## src/rtl/uart_tx_fifo_if.sv

```systemverilog
// uart_tx_fifo_if -- byte-stream handshake between a producer and the UART
// transmitter FIFO.
//
//   data_in    : byte offered by the producer
//   data_valid : producer offers data_in this cycle
//   data_ready : FIFO can accept a byte this cycle
//
// A byte is transferred on a clk edge where data_valid && data_ready.
// master = producer side, slave = FIFO side.
interface uart_tx_fifo_if;
  logic [7:0] data_in;
  logic       data_valid;
  logic       data_ready;

  modport master (
    output data_in,
    output data_valid,
    input  data_ready
  );

  modport slave (
    input  data_in,
    input  data_valid,
    output data_ready
  );
endinterface

```

## src/rtl/uart_tx_fifo.sv

```systemverilog
// uart_tx_fifo -- UART transmitter (LSB first, idle-high line) fed by a small
// byte FIFO. Each bit lasts DELAY_FRAMES clocks; back-to-back frames are sent
// without an idle gap.
//
// Optional feature macro: UART_TX_PARITY_EN
//   undefined : 8N1 frame, 10*DELAY_FRAMES clocks
//   defined   : 8E1 frame, an even-parity bit between data and stop,
//               11*DELAY_FRAMES clocks
//
// Ports:
//   clk        : system clock
//   rst        : synchronous reset, active-high; aborts any frame, empties FIFO
//   in_if      : slave side of the byte handshake (data_in/data_valid/data_ready)
//   uart_tx    : serial line, registered
//   busy       : a frame is on the line or the FIFO holds bytes
//   fifo_count : bytes buffered, not counting the byte being shifted out
//
// Parameters:
//   DELAY_FRAMES : clocks per bit, >= 2 (234 = 27 MHz / 115200)
//   FIFO_DEPTH   : FIFO entries, power of two, >= 2
//
// state  | meaning
// IDLE   | line high, waiting for a buffered byte
// START  | start bit (0) on the line
// DATA   | data bit bit_idx_q on the line
// PARITY | even parity of the byte on the line (parity build only)
// STOP   | stop bit (1) on the line
module uart_tx_fifo #(
  parameter int DELAY_FRAMES = 234,
  parameter int FIFO_DEPTH   = 16
) (
  input  logic                          clk,
  input  logic                          rst,
  uart_tx_fifo_if.slave                 in_if,
  output logic                          uart_tx,
  output logic                          busy,
  output logic [$clog2(FIFO_DEPTH):0]   fifo_count
);

  localparam int AW = $clog2(FIFO_DEPTH);
  localparam int CW = AW + 1;
  localparam logic [15:0] BIT_LAST  = 16'(DELAY_FRAMES - 1);
  localparam logic [CW-1:0] DEPTH_C = CW'(FIFO_DEPTH);

  typedef enum logic [2:0] {
    ST_IDLE  = 3'd0,
    ST_START = 3'd1,
    ST_DATA  = 3'd2,
    ST_STOP  = 3'd3
`ifdef UART_TX_PARITY_EN
    , ST_PARITY = 3'd4
`endif
  } state_t;

  // ---------------------------------------------------------------------------
  // FIFO storage and pointers
  // ---------------------------------------------------------------------------
  logic [7:0]    mem_q [FIFO_DEPTH];
  logic [AW-1:0] wr_ptr_q, wr_ptr_d;
  logic [AW-1:0] rd_ptr_q, rd_ptr_d;
  logic [CW-1:0] count_q, count_d;
  logic          push;
  logic          pop;

  assign in_if.data_ready = (count_q < DEPTH_C);
  assign push             = in_if.data_valid && in_if.data_ready;
  assign fifo_count       = count_q;

  // Pointers wrap naturally because FIFO_DEPTH is a power of two; full and
  // empty are told apart by count_q, never by pointer equality.
  always_comb begin
    wr_ptr_d = wr_ptr_q;
    rd_ptr_d = rd_ptr_q;
    count_d  = count_q;
    if (push) begin
      wr_ptr_d = wr_ptr_q + AW'(1);
    end
    if (pop) begin
      rd_ptr_d = rd_ptr_q + AW'(1);
    end
    case ({push, pop})
      2'b10:   count_d = count_q + CW'(1);
      2'b01:   count_d = count_q - CW'(1);
      default: count_d = count_q;
    endcase
  end

  always_ff @(posedge clk) begin
    if (push && !rst) begin
      mem_q[wr_ptr_q] <= in_if.data_in;
    end
  end

  // ---------------------------------------------------------------------------
  // Transmit FSM
  // ---------------------------------------------------------------------------
  state_t      state_q, state_d;
  logic [15:0] bit_cnt_q, bit_cnt_d;
  logic [2:0]  bit_idx_q, bit_idx_d;
  logic [7:0]  byte_q, byte_d;
  logic        tx_q, tx_d;
  logic        bit_done;
  logic        fifo_nonempty;

  assign bit_done      = (bit_cnt_q == BIT_LAST);
  assign fifo_nonempty = (count_q != '0);

  // State register (also holds the FIFO bookkeeping and the line register).
  always_ff @(posedge clk) begin
    if (rst) begin
      state_q   <= ST_IDLE;
      bit_cnt_q <= '0;
      bit_idx_q <= '0;
      byte_q    <= '0;
      tx_q      <= 1'b1;
      wr_ptr_q  <= '0;
      rd_ptr_q  <= '0;
      count_q   <= '0;
    end else begin
      state_q   <= state_d;
      bit_cnt_q <= bit_cnt_d;
      bit_idx_q <= bit_idx_d;
      byte_q    <= byte_d;
      tx_q      <= tx_d;
      wr_ptr_q  <= wr_ptr_d;
      rd_ptr_q  <= rd_ptr_d;
      count_q   <= count_d;
    end
  end

  // Next-state logic. The pop decision looks at count_q (pre-push), so a byte
  // pushed on the same edge is only seen one cycle later.
  always_comb begin
    state_d   = state_q;
    bit_cnt_d = bit_cnt_q;
    bit_idx_d = bit_idx_q;
    byte_d    = byte_q;
    pop       = 1'b0;

    case (state_q)
      ST_IDLE: begin
        if (fifo_nonempty) begin
          pop       = 1'b1;
          byte_d    = mem_q[rd_ptr_q];
          bit_cnt_d = '0;
          state_d   = ST_START;
        end
      end

      ST_START: begin
        if (bit_done) begin
          bit_cnt_d = '0;
          bit_idx_d = '0;
          state_d   = ST_DATA;
        end else begin
          bit_cnt_d = bit_cnt_q + 16'd1;
        end
      end

      ST_DATA: begin
        if (bit_done) begin
          bit_cnt_d = '0;
          if (bit_idx_q == 3'd7) begin
`ifdef UART_TX_PARITY_EN
            state_d = ST_PARITY;
`else
            state_d = ST_STOP;
`endif
          end else begin
            bit_idx_d = bit_idx_q + 3'd1;
          end
        end else begin
          bit_cnt_d = bit_cnt_q + 16'd1;
        end
      end

`ifdef UART_TX_PARITY_EN
      ST_PARITY: begin
        if (bit_done) begin
          bit_cnt_d = '0;
          state_d   = ST_STOP;
        end else begin
          bit_cnt_d = bit_cnt_q + 16'd1;
        end
      end
`endif

      ST_STOP: begin
        if (bit_done) begin
          bit_cnt_d = '0;
          // Chain straight into the next start bit so frames stay contiguous.
          if (fifo_nonempty) begin
            pop     = 1'b1;
            byte_d  = mem_q[rd_ptr_q];
            state_d = ST_START;
          end else begin
            state_d = ST_IDLE;
          end
        end else begin
          bit_cnt_d = bit_cnt_q + 16'd1;
        end
      end

      default: begin
        state_d   = ST_IDLE;
        bit_cnt_d = '0;
        bit_idx_d = '0;
      end
    endcase
  end

  // Output logic. The line level is derived from the next state so that the
  // registered uart_tx changes on the same edge as the state.
  always_comb begin
    tx_d = 1'b1;
    case (state_d)
      ST_IDLE:   tx_d = 1'b1;
      ST_START:  tx_d = 1'b0;
      ST_DATA:   tx_d = byte_d[bit_idx_d];
`ifdef UART_TX_PARITY_EN
      ST_PARITY: tx_d = ^byte_d;
`endif
      ST_STOP:   tx_d = 1'b1;
      default:   tx_d = 1'b1;
    endcase
  end

  assign uart_tx = tx_q;
  assign busy    = (state_q != ST_IDLE) || fifo_nonempty;

endmodule

```

## src/flat_wrapper.sv

```systemverilog
// flat-port wrapper written by rule: the top's interface ports become plain ports
module uart_tx_fifo_flat 
#(
  parameter int DELAY_FRAMES = 234,
  parameter int FIFO_DEPTH   = 16
)
  (clk, rst, uart_tx, busy, fifo_count, in_if_data_in, in_if_data_valid, in_if_data_ready);
  uart_tx_fifo_if in_if_i ();
  input  logic clk;
  input  logic rst;
  output logic uart_tx;
  output logic busy;
  output logic [$clog2(FIFO_DEPTH):0] fifo_count;
  input wire logic [$bits(in_if_i.data_in)-1:0] in_if_data_in;
  input wire logic [$bits(in_if_i.data_valid)-1:0] in_if_data_valid;
  output wire logic [$bits(in_if_i.data_ready)-1:0] in_if_data_ready;
  assign in_if_i.data_in = in_if_data_in;
  assign in_if_i.data_valid = in_if_data_valid;
  assign in_if_data_ready = in_if_i.data_ready;
  uart_tx_fifo #(.DELAY_FRAMES(DELAY_FRAMES), .FIFO_DEPTH(FIFO_DEPTH)) u_core (.clk(clk), .rst(rst), .in_if(in_if_i), .uart_tx(uart_tx), .busy(busy), .fifo_count(fifo_count));
endmodule
```

## config.mk

```make
export PLATFORM = ihp-sg13g2
export DESIGN_NAME = uart_tx_fifo_flat
export DESIGN_NICKNAME = d
export VERILOG_FILES = /design/src/rtl/uart_tx_fifo_if.sv /design/src/rtl/uart_tx_fifo.sv /design/src/flat_wrapper.sv
export SDC_FILE = /design/constraint.sdc
export NUM_CORES = 1
export LEC_CHECK = 0
export BUFFER_PORTS_ARGS = -buffer_cell sg13g2_buf_2
export CAP_MARGIN = 10
export CORE_ASPECT_RATIO = 0.9
export CORE_MARGIN = 20
export CORE_UTILIZATION = 65
export DETAILED_ROUTE_END_ITERATION = 10
export PLACE_DENSITY = 0.88
export SKIP_LAST_GASP = 1
export SLEW_MARGIN = 10
export SYNTH_ARGS = -nofsm -noshare
export SYNTH_HDL_FRONTEND = slang
export SYNTH_SLANG_ARGS = --single-unit
```

## constraint.sdc

```tcl
create_clock -name clk -period 3.9 [get_ports clk]
set_input_delay 0.195 -clock clk [delete_from_list [all_inputs] [get_ports clk]]
set_output_delay 0.195 -clock clk [all_outputs]
set_load 0.05 [all_outputs]
```

## ihp-sg13g2_excerpts/config.mk

```make
# From ihp-sg13g2/config.mk (excerpt)
# The design's config.mk overrides what is set with ?=.
export DONT_USE_CELLS += \
sg13g2_lgcp_1 \
sg13g2_sighold \
sg13g2_slgcp_1 \
sg13g2_dfrbp_2
export IO_PLACER_V ?= Metal2
export IO_PLACER_H ?= Metal3
export CORE_MARGIN ?= 17.5
export PLACE_DENSITY ?= 0.65
export MIN_ROUTING_LAYER    ?= Metal2
export MAX_ROUTING_LAYER    ?= Metal5
```

## ihp-sg13g2_excerpts/tech.lef

```lef
# From ihp-sg13g2/lef/sg13g2_tech.lef (excerpt)
LAYER Metal1
  TYPE ROUTING ;
  DIRECTION HORIZONTAL ;
  PITCH 0.42 ;
  WIDTH 0.16 ;
END Metal1
LAYER Metal2
  TYPE ROUTING ;
  DIRECTION VERTICAL ;
  PITCH 0.48 ;
  WIDTH 0.20 ;
END Metal2
LAYER Metal3
  TYPE ROUTING ;
  DIRECTION HORIZONTAL ;
  PITCH 0.42 ;
  WIDTH 0.20 ;
END Metal3
LAYER Metal4
  TYPE ROUTING ;
  DIRECTION VERTICAL ;
  PITCH 0.48 ;
  WIDTH 0.20 ;
END Metal4
LAYER Metal5
  TYPE ROUTING ;
  DIRECTION HORIZONTAL ;
  PITCH 0.42 ;
  WIDTH 0.20 ;
END Metal5
# From ihp-sg13g2/lef/sg13g2_stdcell.lef (excerpt)
SITE CoreSite
  CLASS CORE ;
  SIZE 0.48 BY 3.78 ;
END CoreSite
```

## ihp-sg13g2_excerpts/setRC.tcl

```tcl
# From ihp-sg13g2/setRC.tcl (excerpt)
# kohm/um and pF/um, for estimates until the routed wires are extracted.
set_layer_rc -layer Metal2 -resistance 2.53519E-03 -capacitance 1.69121E-04
set_layer_rc -layer Metal3 -resistance 1.54329E-03 -capacitance 1.82832E-04
set_layer_rc -layer Metal4 -resistance 6.31424E-04 -capacitance 1.66454E-04
set_layer_rc -layer Metal5 -resistance 6.84051E-04 -capacitance 8.57431E-05
set_wire_rc -signal -resistance 2.07259E-03 -capacitance 1.73072E-04
set_wire_rc -clock -resistance 2.48603E-03 -capacitance 1.44812E-04
```

## ihp-sg13g2_excerpts/cells.lib

```liberty
/* Excerpt of the cell library that the flow read, with its values unchanged. Cells: for some kinds
   of gate, the type with the most instances after synthesis of the first run. It also covers part
   of the worst setup path after layout of the first run. Some of that path's arcs have their delay
   table, with only the index points near the path's slews and loads. Where several tables fit an
   arc's edges, the slowest sets its delay; tables that set no delay on this path are left out.
   Everything else is left out. */
/* ihp-sg13g2/lib/sg13g2_stdcell_typ_1p20V_25C.lib */
library (sg13g2_stdcell_typ_1p20V_25C) {
  delay_model : table_lookup;
  capacitive_load_unit (1,pf);
  leakage_power_unit : "1pW";
  time_unit : "1ns";
  voltage_unit : "1V";
  input_threshold_pct_fall : 50;
  input_threshold_pct_rise : 50;
  nom_temperature : 25;
  nom_voltage : 1.2;
  output_threshold_pct_fall : 50;
  output_threshold_pct_rise : 50;
  slew_lower_threshold_pct_fall : 20;
  slew_lower_threshold_pct_rise : 20;
  slew_upper_threshold_pct_fall : 80;
  slew_upper_threshold_pct_rise : 80;
  operating_conditions (sg13g2_stdcell_typ_1p20V_25C) {
    process : 1;
    temperature : 25;
    voltage : 1.2;
  }
  lu_table_template (TIMING_DELAY_7x7ds1) {
    variable_1 : input_net_transition;
    variable_2 : total_output_net_capacitance;
  }
  cell (sg13g2_a21oi_1) {
    area : 9.072;
    pin (Y) {
      direction : "output";
      function : "!((A1*A2)+B1)";
      timing () {
        related_pin : "B1";
        timing_sense : negative_unate;
        timing_type : combinational;
        when : "(A1 * !A2)";
        cell_fall (TIMING_DELAY_7x7ds1) {
          index_1 ("0.0186, 0.0966");
          index_2 ("0.001, 0.0234");
          values ( \
            "0.0222611, 0.0743531", \
            "0.0440485, 0.120523" \
          );
        }
      }
    }
    pin (A1) {
      direction : "input";
      capacitance : 0.00301392;
    }
    pin (A2) {
      direction : "input";
      capacitance : 0.00304949;
    }
    pin (B1) {
      direction : "input";
      capacitance : 0.00287829;
    }
  }
  cell (sg13g2_a221oi_1) {
    area : 14.5152;
    pin (Y) {
      direction : "output";
      function : "!((A1*A2)+(B1*B2)+C1)";
      timing () {
        related_pin : "B1";
        timing_sense : negative_unate;
        timing_type : combinational;
        when : "(A1 * !A2 * B2 * !C1)";
        cell_rise (TIMING_DELAY_7x7ds1) {
          index_1 ("0.0186, 0.0966");
          index_2 ("0.001, 0.0234");
          values ( \
            "0.0954356, 0.296232", \
            "0.122105, 0.32595" \
          );
        }
      }
    }
    pin (A1) {
      direction : "input";
      capacitance : 0.00296655;
    }
    pin (A2) {
      direction : "input";
      capacitance : 0.00300247;
    }
    pin (B1) {
      direction : "input";
      capacitance : 0.00292453;
    }
    pin (B2) {
      direction : "input";
      capacitance : 0.00302059;
    }
    pin (C1) {
      direction : "input";
      capacitance : 0.0028559;
    }
  }
  cell (sg13g2_and2_1) {
    area : 9.072;
    pin (X) {
      direction : "output";
      function : "(A*B)";
      timing () {
        related_pin : "B";
        timing_sense : positive_unate;
        timing_type : combinational;
        cell_rise (TIMING_DELAY_7x7ds1) {
          index_1 ("0.0186, 0.0966, 0.174");
          index_2 ("0.001, 0.0234");
          values ( \
            "0.0708644, 0.139707", \
            "0.101782, 0.171414", \
            "0.12286, 0.19369" \
          );
        }
      }
    }
    pin (A) {
      direction : "input";
      capacitance : 0.00254256;
    }
    pin (B) {
      direction : "input";
      capacitance : 0.00253612;
    }
  }
  cell (sg13g2_buf_1) {
    area : 7.2576;
    cell_leakage_power : 110.317;
    pin (X) {
      direction : "output";
      function : "A";
      timing () {
        related_pin : "A";
        timing_sense : positive_unate;
        timing_type : combinational;
        cell_rise (TIMING_DELAY_7x7ds1) {
          index_1 ("0.174, 0.3294, 0.6408");
          index_2 ("0.039, 0.0648, 0.108");
          values ( \
            "0.214343, 0.286279, 0.406452", \
            "0.246186, 0.317797, 0.437829", \
            "0.292117, 0.363637, 0.483223" \
          );
        }
      }
    }
    pin (A) {
      direction : "input";
      capacitance : 0.00226339;
    }
  }
  cell (sg13g2_dfrbpq_1) {
    area : 48.9888;
    cell_leakage_power : 510.516;
    pin (Q) {
      direction : "output";
      function : "IQ";
      timing () {
        related_pin : "CLK";
        timing_sense : non_unate;
        timing_type : rising_edge;
        cell_rise (TIMING_DELAY_7x7ds1) {
          index_1 ("0.0186, 0.0966");
          index_2 ("0.0648, 0.108, 0.18");
          values ( \
            "0.336742, 0.456284, 0.655461", \
            "0.374646, 0.494267, 0.693571" \
          );
        }
      }
    }
    pin (CLK) {
      direction : "input";
      capacitance : 0.00276968;
    }
    pin (D) {
      direction : "input";
      capacitance : 0.00141962;
    }
    pin (RESET_B) {
      direction : "input";
      capacitance : 0.00508666;
    }
    ff (IQ,IQN) {
      clear : "RESET_B'";
      clocked_on : "CLK";
      next_state : "D";
    }
  }
  cell (sg13g2_mux2_1) {
    area : 18.144;
    cell_leakage_power : 246.339;
    pin (X) {
      direction : "output";
      function : "(!S*A0)+(S*A1)";
      timing () {
        related_pin : "A0";
        timing_sense : positive_unate;
        timing_type : combinational;
        cell_fall (TIMING_DELAY_7x7ds1) {
          index_1 ("0.0186, 0.0966");
          index_2 ("0.001, 0.0234");
          values ( \
            "0.0971854, 0.171616", \
            "0.128783, 0.204304" \
          );
        }
      }
    }
    pin (A0) {
      direction : "input";
      capacitance : 0.00278055;
    }
    pin (A1) {
      direction : "input";
      capacitance : 0.00288461;
    }
    pin (S) {
      direction : "input";
      capacitance : 0.00505031;
    }
  }
  cell (sg13g2_nor2_1) {
    area : 7.2576;
    cell_leakage_power : 82.9235;
    pin (Y) {
      direction : "output";
      function : "!(A+B)";
      timing () {
        related_pin : "A";
        timing_sense : negative_unate;
        timing_type : combinational;
        cell_rise (TIMING_DELAY_7x7ds1) {
          index_1 ("0.0186, 0.0966");
          index_2 ("0.001, 0.0234");
          values ( \
            "0.0419479, 0.172917", \
            "0.0656106, 0.20404" \
          );
        }
      }
    }
    pin (A) {
      direction : "input";
      capacitance : 0.00304068;
    }
    pin (B) {
      direction : "input";
      capacitance : 0.00291906;
    }
  }
}
```

Cells and area after synthesis of the first run, for the excerpt's cell types
Instances and area: dfrbpq_1 (count 175, area of all instances 8573.0 sq um); mux2_1 (count 141, area of all instances 2558.3 sq um); nor2_1 (count 61, area of all instances 442.7 sq um); buf_1 (count 50, area of all instances 362.9 sq um); a21oi_1 (count 30, area of all instances 272.2 sq um); and2_1 (count 12, area of all instances 108.9 sq um); a221oi_1 (count 5, area of all instances 72.6 sq um); other types (29) (count 244, area of all instances 3456.1 sq um); all cells (count 718, area of all instances 15846.6 sq um).

Worst setup path after layout of the first run, arc by arc
Extracted parasitics: loads include the wires, and delays are computed at the effective capacitance, not at the whole load.

Path kind: register -> register. Clock arrival at the launching flip-flop: 0.3685 ns.

Arcs: dfrbpq_1 (pins CLK -> Q, transitions rise -> rise, input wire delay 0.0000 ns, input transition 0.0261 ns, fanout 8, output load 0.0790 pF, cell delay 0.3784 ns, output arrival 0.7470 ns); buf_1 (pins A -> X, transitions rise -> rise, input wire delay 0.0002 ns, input transition 0.3223 ns, fanout 7, output load 0.0808 pF, cell delay 0.3598 ns, output arrival 1.1069 ns); buf_1 (pins A -> X, transitions rise -> rise, input wire delay 0.0004 ns, input transition 0.3323 ns, fanout 8, output load 0.0662 pF, cell delay 0.3214 ns, output arrival 1.4288 ns); mux4_1 (pins S0 -> X, transitions rise -> rise, input wire delay 0.0012 ns, input transition 0.2740 ns, fanout 1, output load 0.0032 pF, cell delay 0.2236 ns, output arrival 1.6536 ns); and2_1 (pins B -> X, transitions rise -> rise, input wire delay 0.0000 ns, input transition 0.0417 ns, fanout 1, output load 0.0049 pF, cell delay 0.0921 ns, output arrival 1.7457 ns); a21oi_1 (pins B1 -> Y, transitions rise -> fall, input wire delay 0.0000 ns, input transition 0.0413 ns, fanout 1, output load 0.0040 pF, cell delay 0.0364 ns, output arrival 1.7821 ns); mux2_1 (pins A0 -> X, transitions fall -> fall, input wire delay 0.0000 ns, input transition 0.0643 ns, fanout 1, output load 0.0042 pF, cell delay 0.1264 ns, output arrival 1.9086 ns); mux2_1 (pins A1 -> X, transitions fall -> fall, input wire delay 0.0000 ns, input transition 0.0400 ns, fanout 2, output load 0.0103 pF, cell delay 0.1368 ns, output arrival 2.0454 ns); nor2_1 (pins A -> Y, transitions fall -> rise, input wire delay 0.0000 ns, input transition 0.0547 ns, fanout 1, output load 0.0079 pF, cell delay 0.0946 ns, output arrival 2.1400 ns); a21oi_1 (pins A2 -> Y, transitions rise -> fall, input wire delay 0.0001 ns, input transition 0.1166 ns, fanout 1, output load 0.0046 pF, cell delay 0.0948 ns, output arrival 2.2349 ns); a221oi_1 (pins B1 -> Y, transitions fall -> rise, input wire delay 0.0000 ns, input transition 0.0691 ns, fanout 1, output load 0.0017 pF, cell delay 0.1193 ns, output arrival 2.3542 ns).

Arrival: 2.3542 ns. Required time: 4.1326 ns. Path slack: 1.7784 ns.

==> run_results.csv, run 1 <==
group,metric,value,unit
timing,hold_viol_final,0,
cts,cts_buffer_depth,3,
critical_path,cp.arrival,2350,ps
global_route,overflow,0,
placed_design,placed_cells,884,
critical_path,critPathKind,"flop to flop",
global_route,grt_pass1_vias,6064,
timing,maxSlewViolCount,0,
cells_and_area,instances_no_fill,948,
cts,clkSlewWorstSetupHoldPaths,30,ps
cells_and_area,antenna_cells,0,
timing,drv_fanout,1,
cts,cts_resized,0,
timing,min_period,2120,ps
logic_synthesis,synthTopCellsByArea,"dfrbpq_1 54%, mux2_1 16%, mux4_1 7.9%",
floorplan,start_util,67.2,%
critical_path,cp-end-kind,"flop",
routing,finalWirelength,28000,um
placed_design,port_buffers,18,
logic_synthesis,synth_compound_area_share,4.52,%
routing,wire_per_inst,29.6,um
placed_design,preCtsSetupSlack,1820,ps
floorplan,core_region_area,0.0236,mm2
timing,rsz0062_at_grt,"false",
cells_and_area,syn_to_final_growth,16.8,%
global_route,grt_pass1_wl,43000,um
global_route,grt_max_degree,17,
logic_synthesis,synthMuxAreaShare,24.1,%
logic_synthesis,synth_comb_area_leader,"multiplexers",
routing,dr.pass1.iters,5,
logic_synthesis,synth_top_area_share,54.1,%
logic_synthesis,synth-xor-area-share,1.47,%
timing,whs,33.3,ps
job,maxCapViolations,0,
cts,cts_root_buf,"buf_8",
floorplan,taps,0,
critical_path,startpoint_type,"flop",
cells_and_area,fillCellCount,877,
routing,metal2_length,14900,um
routing,dr_total_vias,5902,
cts,numCtsBuffers,49,
timing,fin_crit_sh,54.4,%
critical_path,cp.required,4130,ps
critical_path,crit_fanout,8,
logic_synthesis,synth-seq-cells,175,
floorplan,die_y,188,um
timing,setup_viol,0,
cells_and_area,drive_above_1_share,8.54,%
cts,cts_hold_buf,0,
routing,via_per_inst,6.23,
timing,worstMarginPinSlew,860,ps
logic_synthesis,yosysMostFrequentCell,"dfrbpq_1",
logic_synthesis,ys_seq_area_share,54.1,%
routing,drc,0,
floorplan,die_area,0.0385,mm2
hold_path,worst_hold_path_type,"input pin to flop",
power_and_ir_drop,power,5800,uW
cts,cts_sinks,175,
power_and_ir_drop,powerDensity,313,mW/mm2
logic_synthesis,yosysTopAreaCell,"dfrbpq_1",
outcome,status,"finished with violations",
timing,relSlewSlack,65.7,%
cts,insertion_delay,370,ps
placed_design,place.gp.congestion,0.478,
cts,post-cts-setup-buffers,0,
outcome,failed_checks,"max-fanout violations",
global_route,grt_usage,9.73,%
logic_synthesis,ys_warn_count,1,
cts,cts_max_level,5,
routing,wl_metal3,12100,um
cts,tritoncts,"done",
timing,fin_worst_skew,7.63,ps
routing,drtIter0Drc,394,
timing,fmax,0.471,GHz
global_route,antenna_found_initial,0,
logic_synthesis,synth_cells,718,
routing,dr.max_layer_used,"Metal5",
routing,metal4WireLength,924,um
cells_and_area,nNetsFinal,946,
logic_synthesis,syn_area,0.0158,mm2
cells_and_area,multi_input_area,0.00650,mm2
logic_synthesis,synth_area_per_cell,22.1,um2
routing,antenna_left,0,
floorplan,fp.dieW,205,um
power_and_ir_drop,ir_worst_vdd,5.05,mV
floorplan,num_rows,38,
critical_path,reg2reg_slack,1780,ps
logic_synthesis,synth_common_cells,"175 x dfrbpq_1, 141 x mux2_1, 61 x nor2_1",
logic_synthesis,synth_cell_types,36,
power_and_ir_drop,p_leak,0.446,uW
logic_synthesis,synthSimpleGateAreaFrac,11.0,%
cells_and_area,seq_area,0.00857,mm2
timing,layout_setup_ws,1780,ps
logic_synthesis,yosys_most_used_dff,"dfrbpq_1",
timing,tns,0,ps
floorplan,boundaryPins,19,
placed_design,place_hpwl,19400,um
cell type report:
type | count | area share, %
timing repair buffer | 62 | 2.61
sequential | 175 | 46.3
clock buffer | 49 | 8.12
clock inverter | 15 | 0.441
inverter | 18 | 0.529
tie | 175 | 6.86
multi-input combinational | 454 | 35.1
final timing paths:
check                startpoint            endpoint  cells after the start
max                        flop      u_core.uart_tx                     10
max reg2reg                flop      u_core.uart_tx                     10
min            in_if_data_in[3]  u_core.mem_q[0][3]                      2
min reg2reg  u_core.mem_q[5][1]  u_core.mem_q[5][1]                      1
state kept, by name, indices dropped and copies added, names as in the netlist, named ones only:
register and cells:
u_core.bit_cnt_q 16, u_core.bit_idx_q 3, u_core.byte_q 8, u_core.fifo_count 5
u_core.mem_q 128, u_core.rd_ptr_q 4, u_core.state_q 2, u_core.uart_tx 1
u_core.wr_ptr_q 4
through the flow:
stage	utilization (%)	area (um2)
after floorplan	-	17100
after global placement	71.8	16900
after detailed placement	71.8	16900
after CTS	78.5	18500
after global routing	78.5	18500
final	78.5	18500
cell usage in the layout (no fill, tap or decap):
cell type    n
nand2b_1     8
or2_1        4
dfrbpq_1   175
tiehi      175
or3_1        2
mux4_1      33
nor3_1       8
buf_1       44
nor4_1       9
nor2b_1     14
and2_1      12
a21oi_2      4
nand3b_1     4
nor4_2       4
buf_8       33
nand4_1      7
nor2_1      61
nor2b_2      1
a21o_1       4
mux2_1     141
nor3_2       2
a22oi_1     10
nor2_2       1
nand2_1     30
xnor2_1      9
buf_16      16
a21oi_1     30
inv_1       33
o21ai_1     17
buf_2       18
nand3_1     21
xor2_1       7
nand2_2      1
a221oi_1     5
and4_2       1
and3_1       4
cell families after synthesis:
logic type	Yosys count
DFF	175
AOI/OAI and AO/OA	70
buffers and inverters	88
and+or+nand+nor	194
other	1
xor gates and xnor gates	16
muxes	174
report_power, final:
part	total, uW	switching (uW)	internal, uW
Sequential	2900	120	2780
Clock	1820	594	1230
Combinational	1080	560	516
layer usage:
metal / GRT usage (%) / vias to the layer above
Metal5: 0 / -
Metal4: 0.102 / 8
Metal3: 15.3 / 171
Metal2: 24.5 / 2736
Metal1: - / 2987
worst max-delay path, cell delays in order, from the launching register on:
cell	delay [ps]
dfrbpq_1	380
buf_1	360
buf_1	320
mux4_1	220
and2_1	90
a21oi_1	40
mux2_1	130
mux2_1	140
nor2_1	90
a21oi_1	90
a221oi_1	120
Power figures use the tool's default switching activity.
==> run 2: changes to the inputs <==
CORE_UTILIZATION = 61   (was 65)
PLACE_DENSITY = 0.83   (was 0.88)
clock period = 2 ns   (was 3.9 ns; I/O delays follow)
==> run 2 against run 1 <==
The run still ends with max-fanout violations unresolved. Critical path depth fell by 2. Wire length grew 0.36%. Count of clock-buffer cells in the layout unchanged. Register-to-register slack worse by 1600 ps. Fmax grew 19%. Combinational power grew 97%. Clock skew decreased by 0.87 ps. Highest routed layer unchanged.
==> run_results.csv, run 2 (synthesis results as in run 1) <==
group,metric,value,unit
floorplan,die_y,193,um
placed_design,place.gp.congestion,0.485,
routing,drtIter0Drc,333,
critical_path,crit-reg2reg-launch,"u_core.bit_cnt_q[0]",
critical_path,slowest_stage,"nand4_1",
timing,worstMarginPinSlew,463,ps
routing,dr.pass1.iters,4,
cts,numCtsBuffers,49,
timing,min_period,1780,ps
cts,cts_sinks,175,
timing,hold_viol_final,0,
critical_path,cp_top_family,"simple AND/OR/NAND/NOR gates",
cts,insertion_delay,370,ps
critical_path,reg2reg_slack,220,ps
cts,cts_buffer_depth,3,
routing,antenna_left,0,
job,maxCapViolations,0,
critical_path,startpoint_type,"flop",
cts,cts_max_level,5,
critical_path,path_cells,"nor2b_2 > and4_2 > nand4_1 > a21oi_2 > mux2_1 > nor2b_1 > nor4_1 > a221oi_1",
placed_design,place_hpwl,20400,um
routing,wire_per_inst,28.5,um
cells_and_area,largest_register,"u_core.mem_q",
timing,relSlewSlack,81.5,%
timing,fin_crit_sh,89.0,%
critical_path,path_depth,8,
critical_path,cp-end-kind,"flop",
cells_and_area,fillCellCount,962,
cells_and_area,top_regs,"u_core.mem_q: 128 flops, u_core.bit_cnt_q: 16 flops, u_core.byte_q: 8 flops",
cells_and_area,multi_input_area,0.00650,mm2
routing,finalWirelength,28100,um
global_route,antenna_found_initial,0,
timing,maxSlewViolCount,0,
global_route,overflow,0,
cells_and_area,antenna_cells,0,
timing,setup_viol,0,
cells_and_area,syn_to_final_growth,19.2,%
critical_path,crit_end,"u_core.uart_tx",
floorplan,num_rows,39,
critical_path,crit_buf_inv,0,
cts,cts_resized,0,
global_route,grt_usage,9.44,%
cells_and_area,drive_above_1_share,9.03,%
power_and_ir_drop,p_leak,0.514,uW
floorplan,start_util,63.4,%
floorplan,core_region_area,0.0250,mm2
critical_path,slowest_delay,250,ps
global_route,grt_pass1_vias,6214,
critical_path,regToRegEndpoint,"u_core.uart_tx",
outcome,failed_checks,"max-fanout violations",
cells_and_area,nNetsFinal,984,
floorplan,boundaryPins,19,
floorplan,fp.dieW,210,um
timing,fmax,0.562,GHz
critical_path,cp.arrival,2010,ps
timing,tns,0,ps
timing,rsz0062_at_grt,"false",
global_route,grt_pass1_wl,44000,um
placed_design,port_buffers,18,
outcome,status,"finished with violations",
cts,clkSlewWorstSetupHoldPaths,30,ps
critical_path,worstRegToRegCells,8,
cts,cts_root_buf,"buf_8",
routing,via_per_inst,6.07,
power_and_ir_drop,ir_worst_vdd,5.22,mV
cts,tritoncts,"done",
critical_path,critPathKind,"flop to flop",
routing,dr_total_vias,5987,
floorplan,taps,0,
timing,drv_fanout,1,
cts,post-cts-setup-buffers,0,
timing,fin_worst_skew,6.75,ps
critical_path,cp.required,2230,ps
hold_path,hold_path.startpoint,"in_if_data_valid",
global_route,grt_max_degree,17,
cts,cts_hold_buf,8,
cells_and_area,largest_register_ffs,128,
floorplan,die_area,0.0405,mm2
cells_and_area,seq_area,0.00857,mm2
hold_path,worst_hold_path_type,"input pin to flop",
routing,drc,0,
critical_path,critPathLaunch,"u_core.bit_cnt_q[0]",
critical_path,crit_fanout,6,
power_and_ir_drop,powerDensity,600,mW/mm2
cells_and_area,fin_util,75.6,%
cells_and_area,final_cell_mix,"175 x dfrbpq_1, 175 x tiehi, 141 x mux2_1",
-- run 2: cell types whose count changed in the layout (fill, tap and decap cells not counted) --
cell	before	now
dlygate4sd3_1	0	8
buf_8	33	34
buf_2	18	25
buf_1	44	66
-- run 2: worst min-delay path by stage --
stage	slack, ps	cells past startpoint	to
2_1_floorplan	260	2	u_core.fifo_count[4]
3_3_place_gp	300	2	u_core.mem_q[11][6]
3_5_place_dp	300	2	u_core.mem_q[0][3]
4_1_cts	30	4	u_core.fifo_count[4]
5_1_grt	40	4	u_core.fifo_count[4]
6_report	60	4	u_core.fifo_count[4]
-- run 2: metrics by stage --
step	total power (uW)	setup WS, ps	hold WS, ps	cells	area (um2)
floorplan	7380	291	262	892	17100
global placement	7700	310	297	914	17200
detailed placement	7780	283	303	914	17200
CTS	11300	224	34.1	986	18900
global route	11700	71.0	36.8	986	18900
finish	11300	221	56.1	986	18900
-- run 2: per-layer routing --
layer   up-vias  wire length (um)  track usage [%]
Metal5        -                 7                0
Metal2     2762             15500             24.5
Metal4        2               690                0
Metal1     3065                 -                -
Metal3      158             11900             14.5
-- run 2: power breakdown --
group	switching, uW	internal [uW]
Sequential	229	5420
Clock	1150	2390
Combinational	1110	1030
Total	2490	8850
-- run 2: layout make-up --
cell class | instances | area share [%]
clock inverters | 15 | 0.432
inverters | 18 | 0.519
multi-input cells | 454 | 34.4
tie cells | 175 | 6.72
flip-flops and latches | 175 | 45.4
clock buffers | 49 | 7.96
repair buffers | 100 | 4.55
-- run 2: worst reg2reg max path, stage delays in order (launching register included) --
cell      delay (ps)
dfrbpq_1         230
nor2b_2          150
and4_2           200
nand4_1          250
a21oi_2          240
mux2_1           220
nor2b_1           80
nor4_1           170
a221oi_1         100
